File: src/rtl/jk_seq_driver.sv
// jk_seq_driver: prescaled hold/up/down/load sequencer that drives a JK cell bank
// using J/K pairs taken from the JK excitation table.
module jk_seq_driver #(
    parameter int WIDTH = 4,
    parameter int DIV   = 50000000,
    parameter int DIV_W = 26
) (
    input  logic             clk,
    input  logic             Clear,
    input  logic             start,
    input  logic             stop,
    input  logic [1:0]       mode,
    input  logic [WIDTH-1:0] load_val,
    output logic [WIDTH-1:0] Q,
    output logic [WIDTH-1:0] J,
    output logic [WIDTH-1:0] K,
    output logic             tick_out,
    output logic             wrap,
    output logic             busy
);
    typedef enum logic {IDLE, RUN} state_t;
    state_t state;
    logic [DIV_W-1:0] cnt;
    logic [WIDTH-1:0] nxt, jn, kn;
    logic wn;
    always_comb begin
        nxt = mode == 2'b00 ? Q :
              mode == 2'b01 ? Q + WIDTH'(1) :
              mode == 2'b10 ? Q - WIDTH'(1) : load_val;
        // Excitation table with don't-cares forced to 0: J sets 0->1, K clears 1->0
        jn = ~Q & nxt;
        kn = Q & ~nxt;
        wn = (mode == 2'b01 && &Q) || (mode == 2'b10 && ~|Q);
    end
    always_ff @(posedge clk or posedge Clear) begin
        if (Clear) begin
            state    <= IDLE;
            cnt      <= '0;
            Q        <= '0;
            J        <= '0;
            K        <= '0;
            tick_out <= 1'b0;
            wrap     <= 1'b0;
            busy     <= 1'b0;
        end else if (state == IDLE) begin
            cnt      <= '0;
            tick_out <= 1'b0;
            wrap     <= 1'b0;
            if (start && !stop) begin
                state <= RUN;
                busy  <= 1'b1;
            end
        end else if (stop) begin
            state    <= IDLE;
            busy     <= 1'b0;
            cnt      <= '0;
            J        <= '0;
            K        <= '0;
            tick_out <= 1'b0;
            wrap     <= 1'b0;
        end else if (cnt == DIV_W'(DIV - 1)) begin
            cnt      <= '0;
            tick_out <= 1'b1;
            wrap     <= wn;
            J        <= jn;
            K        <= kn;
            Q        <= (Q & ~kn) | (~Q & jn);
        end else begin
            cnt      <= cnt + DIV_W'(1);
            tick_out <= 1'b0;
            wrap     <= 1'b0;
        end
    end
endmodule
File: config.mk
export PLATFORM = ihp-sg13g2
export DESIGN_NAME = jk_seq_driver
export DESIGN_NICKNAME = d
export VERILOG_FILES = /design/src/rtl/jk_seq_driver.sv
export SDC_FILE = /design/constraint.sdc
export NUM_CORES = 1
export LEC_CHECK = 0
export ABC_AREA = 1
export BUFFER_PORTS_ARGS = -buffer_cell sg13g2_buf_1
export CAP_MARGIN = 15
export CORE_ASPECT_RATIO = 1.75
export CORE_UTILIZATION = 52
export DETAILED_ROUTE_END_ITERATION = 7
export PLACE_DENSITY = 0.86
export SLEW_MARGIN = 20
export SYNTH_ARGS = -nofsm -noshare
export SYNTH_HDL_FRONTEND = slang
export SYNTH_SLANG_ARGS = --single-unit
export TNS_END_PERCENT = 20
File: constraint.sdc
create_clock -name clk -period 1.6 [get_ports clk]
set_input_delay 0 -clock clk [delete_from_list [all_inputs] [get_ports clk]]
set_output_delay 0 -clock clk [all_outputs]
set_load 0.03 [all_outputs]
==> results of run 1 <==
## critical path: stages, from the launching register on
cell and delay, ns:
sg13g2_dfrbpq_2 0.20, sg13g2_nand2_2 0.06, sg13g2_nor3_2 0.10, sg13g2_nand3_1 0.14, sg13g2_nor3_2 0.13, sg13g2_nand3_1 0.13, sg13g2_nor3_2 0.15, sg13g2_buf_1 0.11
sg13g2_nand2_2 0.05, sg13g2_nor3_2 0.14, sg13g2_nand4_1 0.18, sg13g2_buf_1 0.11, sg13g2_inv_2 0.03, sg13g2_nor3_2 0.03
## state kept, by name (all words and copies together), names as in the netlist
signal and cells:
busy 1, state 1, cnt 26, tick_out 1, Q 4, K 4
J 4, wrap 1
## timing repair
action	in CTS	in global routing
hold buffers	2	0
pin swaps	0	11
endpoints found under the setup margin	2	15
setup buffers	0	11
gates resized for setup	0	15
endpoints found under the hold margin	1	0
## placed cells by master, fill, tap and decap left out, types with 9 or more instances in the layout
cell type        count
sg13g2_nand2_1      23
sg13g2_buf_4        10
sg13g2_buf_1        54
sg13g2_a21oi_1      11
sg13g2_nor3_2        9
sg13g2_nand3_1      10
sg13g2_nor3_1       27
sg13g2_nor2_1       39
sg13g2_inv_1        52
sg13g2_o21ai_1      12
sg13g2_dfrbpq_1     39
## layer usage
layer	wire length, µm	GRT usage	vias up
Metal5	0	0	-
Metal3	2330	0.08314	64
Metal2	3793	0.1987	840
Metal1	-	-	990
Metal4	394	0.002641	0
## final cells by class
class                           instances  area [µm²]
Clock buffer                            9       130.6
Clock inverter                          6       32.66
Fill cell                             358        2553
Inverter                               48       264.9
Multi-Input combinational cell        158        1444
Sequential cell                        42        2063
Timing Repair Buffer                   59       457.2
## metrics by stage
stage / total power, mW / hold slack (ns) / setup TNS, ns
3_5_place_dp: 1.511 / 0.2105 / 0
2_1_floorplan: 1.482 / 0.05272 / 0
3_3_place_gp: 1.509 / 0.1901 / 0
6_report: 1.948 / 0.04071 / -0.2110
4_1_cts: 1.956 / 0.03195 / -0.005675
5_1_grt: 2.007 / 0.04665 / -1.502
## worst max-delay path by stage
stage,startpoint,endpoint,slack [ns],depth (start not counted)
floorplan,cnt[0],cnt[22],0.05,12
global placement,cnt[0],cnt[22],0.09,12
detailed placement,cnt[0],cnt[25],0.03,11
CTS,cnt[0],cnt[23],-0.003,10
global route,cnt[0],cnt[25],-0.18,12
finish,cnt[0],cnt[24],-0.07,13
## logic make-up after synthesis
kind of cell	count (synthesis)	share of synthesized area
AND/OR/NAND/NOR	129	0.2941
multiplexers	1	0.004885
buffers and inverters	49	0.07279
flip-flops	42	0.5540
AO/OA/AOI/OAI	27	0.07035
XOR/XNOR	1	0.003908
## power by group
group	internal (mW)	total, mW	switching [mW]
Clock	0.218	0.448	0.231
Combinational	0.0258	0.0779	0.0520
Sequential	1.42	1.42	0.00403
==> insert_results.sql, run 1 <==
INSERT INTO impl_metrics (metric_group, metric, value, unit) VALUES
('status', 'status', 'finished with violations', ''),
('status', 'violated_checks', 'setup timing', ''),
('global_routing', 'number_of_global_route_vias_before_repair', '1764', ''),
('global_routing', 'grt_first_pass_wirelength', '10650', 'µm'),
('clock_network', 'cts_tree', 'built', ''),
('setup_path', 'startpoint_type', 'register', ''),
('placement', 'dp_worst_setup_slack', '0.03155', 'ns'),
('final_layout', 'postLayoutCellArea', '4393', 'µm²'),
('power_and_ir_drop', 'power-per-cell-area', '443.5', 'nW/µm²'),
('floorplan', 'die_area', '14520', 'µm²'),
('setup_path', 'cp_data_required_time', '1.70', 'ns'),
('floorplan', 'die_w', '98.89', 'µm'),
('placement', 'io_buffer_count', '24', ''),
('yosys', 'ys_top_cells_by_area', 'sg13g2_dfrbpq_1 (55%), sg13g2_nor2_1 (8.2%), sg13g2_nor3_1 (7.8%)', ''),
('setup_path', 'critical_path.endpoint_type', 'register', ''),
('clock_network', 'cts.sink_count', '42', ''),
('yosys', 'netlist.top_cell.by_area', 'sg13g2_dfrbpq_1', ''),
('detailed_routing', 'drt.antenna.violating_nets', '0', ''),
('yosys', 'syn_nets', '259', ''),
('timing', 'postLayoutSetupSlackWorst', '-0.07133', 'ns'),
('job', 'drv_cap', '0', ''),
('detailed_routing', 'totalWireLength', '6518', 'µm'),
('floorplan', 'fp.coreArea', '6946', 'µm²'),
('detailed_routing', 'drtPass1Iterations', '4', ''),
('floorplan', 'floorplan.rows', '29', ''),
('final_layout', 'layoutNonFillerInstCount', '322', ''),
('global_routing', 'globalRoute.totalOverflow', '0', ''),
('floorplan', 'initial_core_utilization', '0.5347', ''),
('timing', 'max_fanout_violation_count', '0', ''),
('global_routing', 'grt_start_max_net_pins', '9', ''),
('yosys', 'synthesis.area_per_instance', '14.92', 'µm²'),
('timing', 'rsz_0062_raised_after_global_routing', 'yes', ''),
('min_path', 'hold_class', 'input pin to register', ''),
('placement', 'numPlacedInstances', '294', ''),
('power_and_ir_drop', 'worst_ir_drop_vdd', '4.759', 'mV'),
('timing', 'timing.fmax', '0.5983', 'GHz'),
('timing', 'worst_slew_pin_tran', '0.2427', 'ns'),
('clock_network', 'insertion_delay', '0.22', 'ns'),
('power_and_ir_drop', 'leakagePower', '176.8', 'nW'),
('detailed_routing', 'number_of_design_rule_violations_left_after_detail_routing', '0', ''),
('final_layout', 'num-nets-final', '328', ''),
('global_routing', 'number_of_antenna_violations_at_the_first_check_in_global_routing', '0', ''),
('placement', 'post-dp-hpwl', '5110', 'µm'),
('detailed_routing', 'route.vias.total', '1894', ''),
('setup_path', 'crit_type', 'register to register', ''),
('floorplan', 'io_pins', '25', ''),
('yosys', 'ys_seq_area_frac', '0.5540', ''),
('yosys', 'netlist-cell-type-count', '21', ''),
('yosys', 'yosysMostFrequentCell', 'sg13g2_inv_1', ''),
('final_layout', 'diodes', '0', ''),
('timing', 'slew_headroom', '0.9032', ''),
('final_layout', 'layout-drive-gt1-share', '0.1025', ''),
('setup_path', 'reg2regPathDepth', '13', ''),
('timing', 'timing.clock.skew', '0.005653', 'ns'),
('min_path', 'timing.hold.worst_endpoint', 'wrap', ''),
('floorplan', 'dieHeight', '146.8', 'µm'),
('setup_path', 'rrSetupSlack', '-0.07', 'ns'),
('yosys', 'synth_ff_type', 'sg13g2_dfrbpq_1', ''),
('setup_path', 'critical_path.reg2reg.startpoint', 'cnt[0]', ''),
('setup_path', 'crit_arrival', '1.77', 'ns'),
('timing', 'setup-violations-final', '6', ''),
('yosys', 'ys_seq_elements', '42', ''),
('clock_network', 'clock_tree.buffer_depth', '2', ''),
('yosys', 'synth_top_cell_area_share', '0.5540', ''),
('yosys', 'netlist_instances', '249', ''),
('placement', 'finalWeightedCongestion', '0.5064', ''),
('final_layout', 'post-route-util', '0.6324', ''),
('detailed_routing', 'dr.first_iter.drc_count', '166', ''),
('placement', 'dpl_cell_area', '4044', 'µm²'),
('global_routing', 'globalRouteTotalUtil', '0.06795', ''),
('final_layout', 'syn2layout_area_growth', '18.27', '%');
(Power assumes the default switching activity.)
==> run 2: changes to the inputs <==
--- a/config.mk
+++ b/config.mk
@@ -12,6 +12,7 @@
 export CORE_UTILIZATION = 52
 export DETAILED_ROUTE_END_ITERATION = 7
 export PLACE_DENSITY = 0.86
+export REMOVE_ABC_BUFFERS = 1
 export SLEW_MARGIN = 20
 export SYNTH_ARGS = -nofsm -noshare
 export SYNTH_HDL_FRONTEND = slang
==> insert_results.sql, run 2 (synthesis results as in run 1) <==
INSERT INTO impl_metrics (metric_group, metric, value, unit) VALUES
('detailed_routing', 'metal3RoutedLength', '2207', 'µm'),
('final_layout', 'largest_register_ffs', '26', ''),
('final_layout', 'commonest_non_fill_non_tap_cell_in_the_layout', 'sg13g2_inv_1', ''),
('timing', 'finalCriticalPeriod', '1.592', 'ns'),
('clock_network', 'htreeDepth', '3', ''),
('timing', 'timing.fmax', '0.6281', 'GHz'),
('timing', 'final-max-slew-violation-count', '0', ''),
('global_routing', 'number_of_antenna_violations_at_the_first_check_in_global_routing', '0', ''),
('setup_path', 'crit_type', 'register to register', ''),
('global_routing', 'grt_first_pass_wirelength', '10440', 'µm'),
('setup_path', 'critical_path.endpoint_type', 'register', ''),
('final_layout', 'layout-drive-gt1-share', '0.07886', ''),
('global_routing', 'globalRouteTotalUtil', '0.06627', ''),
('setup_path', 'crit_arrival', '1.69', 'ns'),
('clock_network', 'clock_transition_time_at_the_flip_flop_clock_pins_of_the_worst_setup_and_hold_paths', '0.04', 'ns'),
('setup_path', 'reg2regPathDepth', '13', ''),
('clock_network', 'cts-buffers-inserted', '9', ''),
('clock_network', 'cts.sink_count', '42', ''),
('setup_path', 'startpoint_type', 'register', ''),
('detailed_routing', 'dr.first_iter.drc_count', '118', ''),
('floorplan', 'floorplan.rows', '29', ''),
('detailed_routing', 'drtPass1Iterations', '4', ''),
('final_layout', 'num-fill-cells', '377', ''),
('setup_path', 'setup.worst_path.end', 'cnt[22]', ''),
('final_layout', 'syn2layout_area_growth', '16.32', '%'),
('final_layout', 'largest-register', 'cnt', ''),
('detailed_routing', 'routed-wl-metal4', '285', 'µm'),
('setup_path', 'critical_path.reg2reg.startpoint', 'cnt[1]', ''),
('floorplan', 'fp.coreArea', '6946', 'µm²'),
('floorplan', 'io_pins', '25', ''),
('final_layout', 'diodes', '0', ''),
('setup_path', 'rrSetupSlack', '0.008', 'ns'),
('power_and_ir_drop', 'worst_ir_drop_vdd', '3.066', 'mV'),
('global_routing', 'globalRoute.totalOverflow', '0', ''),
('setup_path', 'cp_data_required_time', '1.69', 'ns'),
('final_layout', 'multi_input_comb_area', '1412', 'µm²'),
('detailed_routing', 'detail_route.wirelength.metal2', '4003', 'µm'),
('detailed_routing', 'drt.antenna.violating_nets', '0', ''),
('final_layout', 'sequential_cell_area', '2061', 'µm²'),
('final_layout', 'num-nets-final', '323', ''),
('detailed_routing', 'number_of_design_rule_violations_left_after_detail_routing', '0', ''),
('detailed_routing', 'post_drt_via_cell_ratio', '5.751', ''),
('timing', 'timing.clock.skew', '0.004118', 'ns'),
('clock_network', 'ctsRootBufferMaster', 'sg13g2_buf_4', ''),
('floorplan', 'die_area', '14520', 'µm²'),
('min_path', 'hold_class', 'input pin to register', ''),
('timing', 'slew_headroom', '0.9102', ''),
('status', 'status', 'finished clean', ''),
('setup_path', 'reg2reg_to', 'cnt[22]', ''),
('floorplan', 'dieHeight', '146.8', 'µm'),
('placement', 'post-dp-hpwl', '5082', 'µm'),
('power_and_ir_drop', 'totalPowerFinal', '1.948', 'mW'),
('floorplan', 'well_tap_count', '0', ''),
('final_layout', 'layout.cells.most_common_list', 'sg13g2_inv_1 (52), sg13g2_buf_1 (50), sg13g2_dfrbpq_1 (40), sg13g2_nor2_1 (40), sg13g2_nor3_1 (30)', ''),
('floorplan', 'die_w', '98.89', 'µm'),
('timing', 'worst_slew_pin_tran', '0.2250', 'ns'),
('global_routing', 'grt_start_max_net_pins', '9', ''),
('clock_network', 'insertion_delay', '0.22', 'ns'),
('detailed_routing', 'totalWireLength', '6496', 'µm'),
('placement', 'finalWeightedCongestion', '0.4952', ''),
('job', 'drv_cap', '0', ''),
('setup_path', 'critical_path_peak_fanout', '4', ''),
('timing', 'crit_share_post_route', '0.9951', ''),
('timing', 'timing.final.hold_violations', '0', ''),
('clock_network', 'cts_tree', 'built', ''),
('floorplan', 'initial_core_utilization', '0.5347', ''),
('timing', 'fin_setup_tns', '0', 'ns'),
('global_routing', 'number_of_global_route_vias_before_repair', '1705', ''),
('detailed_routing', 'wl_per_cell', '20.49', 'µm'),
('timing', 'max_fanout_violation_count', '0', ''),
('timing', 'rsz_0062_raised_after_global_routing', 'yes', ''),
('clock_network', 'clock_tree.buffer_depth', '2', ''),
('power_and_ir_drop', 'power-per-cell-area', '451.0', 'nW/µm²'),
('placement', 'io_buffer_count', '24', ''),
('setup_path', 'crit_start', 'cnt[1]', ''),
('detailed_routing', 'route.vias.total', '1823', ''),
('power_and_ir_drop', 'leakagePower', '178.1', 'nW'),
('timing', 'setup-violations-final', '0', '');
==> run 2: cell types whose count changed in the layout (fill, tap and decap cells not counted), sizes merged <==
cell  change
buf       -5
==> run 2: stage by stage <==
stage               utilization  hold WS, ns  std cells  setup WS (ns)  area, µm²
finish                   0.6220      0.06134        317       0.007879       4320
global placement         0.5831       0.1951        295        0.09268       4050
CTS                      0.6113      0.04844        312       0.006626       4246
global route             0.6220      0.05332        317        -0.1581       4320
detailed placement       0.5831       0.1926        295        0.03110       4050
floorplan                     -      0.05272        248        0.04959       3707
==> run 2: power by group <==
| part | total, mW | switching, mW | internal, mW |
|---|---|---|---|
| Combinational | 0.0748 | 0.0499 | 0.0249 |
| Clock | 0.452 | 0.234 | 0.218 |
| Sequential | 1.42 | 0.00394 | 1.42 |
==> run 2: routing by layer <==
layer,global-route usage,share of wire,up-vias
Metal5,0,0,-
Metal4,0,0.044,0
Metal3,0.08029,0.34,49
Metal2,0.1974,0.62,801
Metal1,-,-,973
==> run 2: timing repair <==
| action | 4_1_cts | 5_1_grt |
|---|---|---|
| hold endpoints to repair | 2 | 0 |
| setup buffers | 0 | 5 |
| hold buffers | 2 | 0 |
| resized for setup | 0 | 8 |
| setup endpoints to repair | 0 | 12 |
==> run 2: final cells by class <==
| cell class | count | share of cell area |
|---|---|---|
| repair buffers | 54 | 0.09702 |
| clock buffers | 9 | 0.03024 |
| clock inverters | 6 | 0.007560 |
| multi-input cells | 158 | 0.3268 |
| flip-flops and latches | 42 | 0.4771 |
| inverters | 48 | 0.06132 |
==> run 2: worst min path at each step <==
stage                      from  endpoint  cells past startpoint
after floorplan            stop     state                      1
after global routing       stop      busy                      3
after global placement    start     state                      3
final                      stop      busy                      3
after detailed placement  start     state                      3
after CTS                  stop      busy                      3
==> run 2: critical path: stages (launching register included) <==
cell	delay (ns)
sg13g2_dfrbpq_2	0.20
sg13g2_nand2_2	0.06
sg13g2_nor3_2	0.08
sg13g2_nand3_1	0.11
sg13g2_nor3_2	0.10
sg13g2_nand3_1	0.12
sg13g2_nor3_2	0.14
sg13g2_nand3_1	0.16
sg13g2_inv_2	0.07
sg13g2_nand3_1	0.12
sg13g2_buf_4	0.12
sg13g2_nor2_2	0.06
sg13g2_nand2_1	0.06
sg13g2_a21oi_1	0.07
==> run 3: changes to the inputs <==
--- a/config.mk
+++ b/config.mk
@@ -10,10 +10,12 @@
 export CAP_MARGIN = 15
 export CORE_ASPECT_RATIO = 1.75
 export CORE_UTILIZATION = 52
+export CTS_CLUSTER_DIAMETER = 200
 export DETAILED_ROUTE_END_ITERATION = 7
+export MAX_ROUTING_LAYER = Metal4
 export PLACE_DENSITY = 0.86
 export REMOVE_ABC_BUFFERS = 1
-export SLEW_MARGIN = 20
+export SLEW_MARGIN = 10
 export SYNTH_ARGS = -nofsm -noshare
 export SYNTH_HDL_FRONTEND = slang
 export SYNTH_SLANG_ARGS = --single-unit
==> insert_results.sql, run 3 (synthesis results as in run 1) <==
INSERT INTO impl_metrics (metric_group, metric, value, unit) VALUES
('status', 'status', 'finished clean', ''),
('global_routing', 'number_of_antenna_violations_at_the_first_check_in_global_routing', '0', ''),
('clock_network', 'cts-buffers-inserted', '9', ''),
('final_layout', 'largest-register', 'cnt', ''),
('min_path', 'hold_class', 'input pin to register', ''),
('timing', 'max_fanout_violation_count', '0', ''),
('detailed_routing', 'post_drt_via_cell_ratio', '5.751', ''),
('job', 'drv_cap', '0', ''),
('final_layout', 'layout-drive-gt1-share', '0.07886', ''),
('final_layout', 'layout.cells.most_common_list', 'sg13g2_inv_1 (52), sg13g2_buf_1 (50), sg13g2_dfrbpq_1 (40), sg13g2_nor2_1 (40), sg13g2_nor3_1 (30)', ''),
('timing', 'fin_setup_tns', '0', 'ns'),
('floorplan', 'die_area', '14520', 'µm²'),
('timing', 'timing.fmax', '0.6263', 'GHz'),
('floorplan', 'fp.coreArea', '6946', 'µm²'),
('timing', 'setup-violations-final', '0', ''),
('setup_path', 'critical_path.endpoint_type', 'register', ''),
('power_and_ir_drop', 'totalPowerFinal', '1.950', 'mW'),
('setup_path', 'cp_data_required_time', '1.69', 'ns'),
('timing', 'final-max-slew-violation-count', '0', ''),
('min_path', 'timing.hold.worst_path_depth', '3', ''),
('placement', 'dpl_cell_area', '4050', 'µm²'),
('detailed_routing', 'number_of_design_rule_violations_left_after_detail_routing', '0', ''),
('global_routing', 'globalRoute.totalOverflow', '0', ''),
('timing', 'worst_slew_pin_tran', '0.2293', 'ns'),
('floorplan', 'io_pins', '25', ''),
('floorplan', 'floorplan.rows', '29', ''),
('final_layout', 'num-nets-final', '323', ''),
('timing', 'rsz_0062_raised_after_global_routing', 'yes', ''),
('power_and_ir_drop', 'leakagePower', '178.1', 'nW'),
('timing', 'crit_share_post_route', '0.9979', ''),
('detailed_routing', 'drt.antenna.violating_nets', '0', ''),
('detailed_routing', 'route.vias.total', '1823', ''),
('final_layout', 'postLayoutCellArea', '4320', 'µm²'),
('final_layout', 'largest_register_ffs', '26', ''),
('placement', 'dp_worst_setup_slack', '0.03110', 'ns'),
('timing', 'timing.clock.skew', '0.004241', 'ns'),
('floorplan', 'dieHeight', '146.8', 'µm'),
('global_routing', 'number_of_global_route_vias_before_repair', '1718', ''),
('timing', 'slew_headroom', '0.9085', ''),
('clock_network', 'ctsRootBufferMaster', 'sg13g2_buf_4', ''),
('clock_network', 'clock_tree.buffer_depth', '2', ''),
('final_layout', 'diodes', '0', ''),
('clock_network', 'clock_transition_time_at_the_flip_flop_clock_pins_of_the_worst_setup_and_hold_paths', '0.04', 'ns'),
('clock_network', 'htreeDepth', '3', ''),
('global_routing', 'globalRouteTotalUtil', '0.09154', ''),
('final_layout', 'num-fill-cells', '377', ''),
('floorplan', 'die_w', '98.89', 'µm'),
('timing', 'postLayoutSetupSlackWorst', '0.003366', 'ns'),
('setup_path', 'crit_type', 'register to register', ''),
('clock_network', 'insertion_delay', '0.22', 'ns'),
('placement', 'io_buffer_count', '24', ''),
('setup_path', 'crit_arrival', '1.69', 'ns'),
('final_layout', 'post-route-util', '0.6220', ''),
('final_layout', 'commonest_non_fill_non_tap_cell_in_the_layout', 'sg13g2_inv_1', ''),
('placement', 'finalWeightedCongestion', '0.6137', ''),
('power_and_ir_drop', 'worst_ir_drop_vdd', '3.072', 'mV'),
('setup_path', 'critical_path_peak_fanout', '4', ''),
('timing', 'timing.final.hold_violations', '0', ''),
('floorplan', 'initial_core_utilization', '0.5347', ''),
('detailed_routing', 'totalWireLength', '6521', 'µm'),
('setup_path', 'reg2regPathDepth', '13', ''),
('placement', 'post-dp-hpwl', '5082', 'µm'),
('power_and_ir_drop', 'power-per-cell-area', '451.4', 'nW/µm²'),
('setup_path', 'startpoint_type', 'register', ''),
('timing', 'finalCriticalPeriod', '1.597', 'ns'),
('global_routing', 'grt_start_max_net_pins', '9', ''),
('clock_network', 'cts.sink_count', '42', ''),
('detailed_routing', 'wl_per_cell', '20.57', 'µm'),
('final_layout', 'syn2layout_area_growth', '16.32', '%'),
('floorplan', 'well_tap_count', '0', ''),
('global_routing', 'grt_first_pass_wirelength', '10480', 'µm'),
('detailed_routing', 'drtPass1Iterations', '4', ''),
('detailed_routing', 'dr.first_iter.drc_count', '131', ''),
('clock_network', 'cts_tree', 'built', '');
==> run 3: cell counts in the layout (fill, tap and decap cells not counted) <==
Identical to the previous run, type by type.
==> run 3: stage by stage <==
step | instances | hold slack [ns]
floorplan | 248 | 0.05272
global placement | 295 | 0.1951
detailed placement | 295 | 0.1926
CTS | 312 | 0.04844
global route | 317 | 0.05304
finish | 317 | 0.06238
==> run 3: final timing paths <==
path                             start      end  slack [ns]
worst max register to register  cnt[0]  cnt[22]       0.003
min in group asynchronous        Clear   cnt[7]        0.11
worst min-delay path              stop     busy        0.06
worst min register to register  cnt[0]   cnt[0]        0.27
max in group asynchronous        Clear  cnt[15]        0.98
worst max-delay path            cnt[0]  cnt[22]       0.003
==> run 3: per-layer routing <==
layer,wire length [µm],global-route usage
Metal2,4020,0.1974
Metal3,2251,0.08029
Metal4,249,0
Metal5,0,-
==> run 3: critical path: stages, from the launching register on <==
cell and delay (ns):
sg13g2_dfrbpq_2 0.20, sg13g2_nand2_2 0.06, sg13g2_nor3_2 0.08, sg13g2_nand3_1 0.11
sg13g2_nor3_2 0.10, sg13g2_nand3_1 0.12, sg13g2_nor3_2 0.13, sg13g2_nand3_1 0.16
sg13g2_inv_2 0.07, sg13g2_nand3_1 0.12, sg13g2_buf_4 0.12, sg13g2_nor2_2 0.06
sg13g2_nand2_1 0.05, sg13g2_a21oi_1 0.07
==> run 3: repair_timing <==
item                       4_1_cts  5_1_grt
hold buffers                     2        0
setup buffers                    0        5
resized for setup                0        8
hold endpoints to repair         2        0
setup endpoints to repair        0       12
==> run 3: where the power goes <==
group / internal, mW / switching (mW)
Clock: 0.218 / 0.235
Combinational: 0.0249 / 0.0503
Sequential: 1.42 / 0.00401
==> run 3: area by class of cell <==
class	instances	area, µm²	share of cell area
clock buffer	9	130.6	0.03024
clock inverter	6	32.66	0.007560
inverter	48	264.9	0.06132
multi-input combinational	158	1412	0.3268
sequential	42	2061	0.4771
timing repair buffer	54	419.1	0.09702
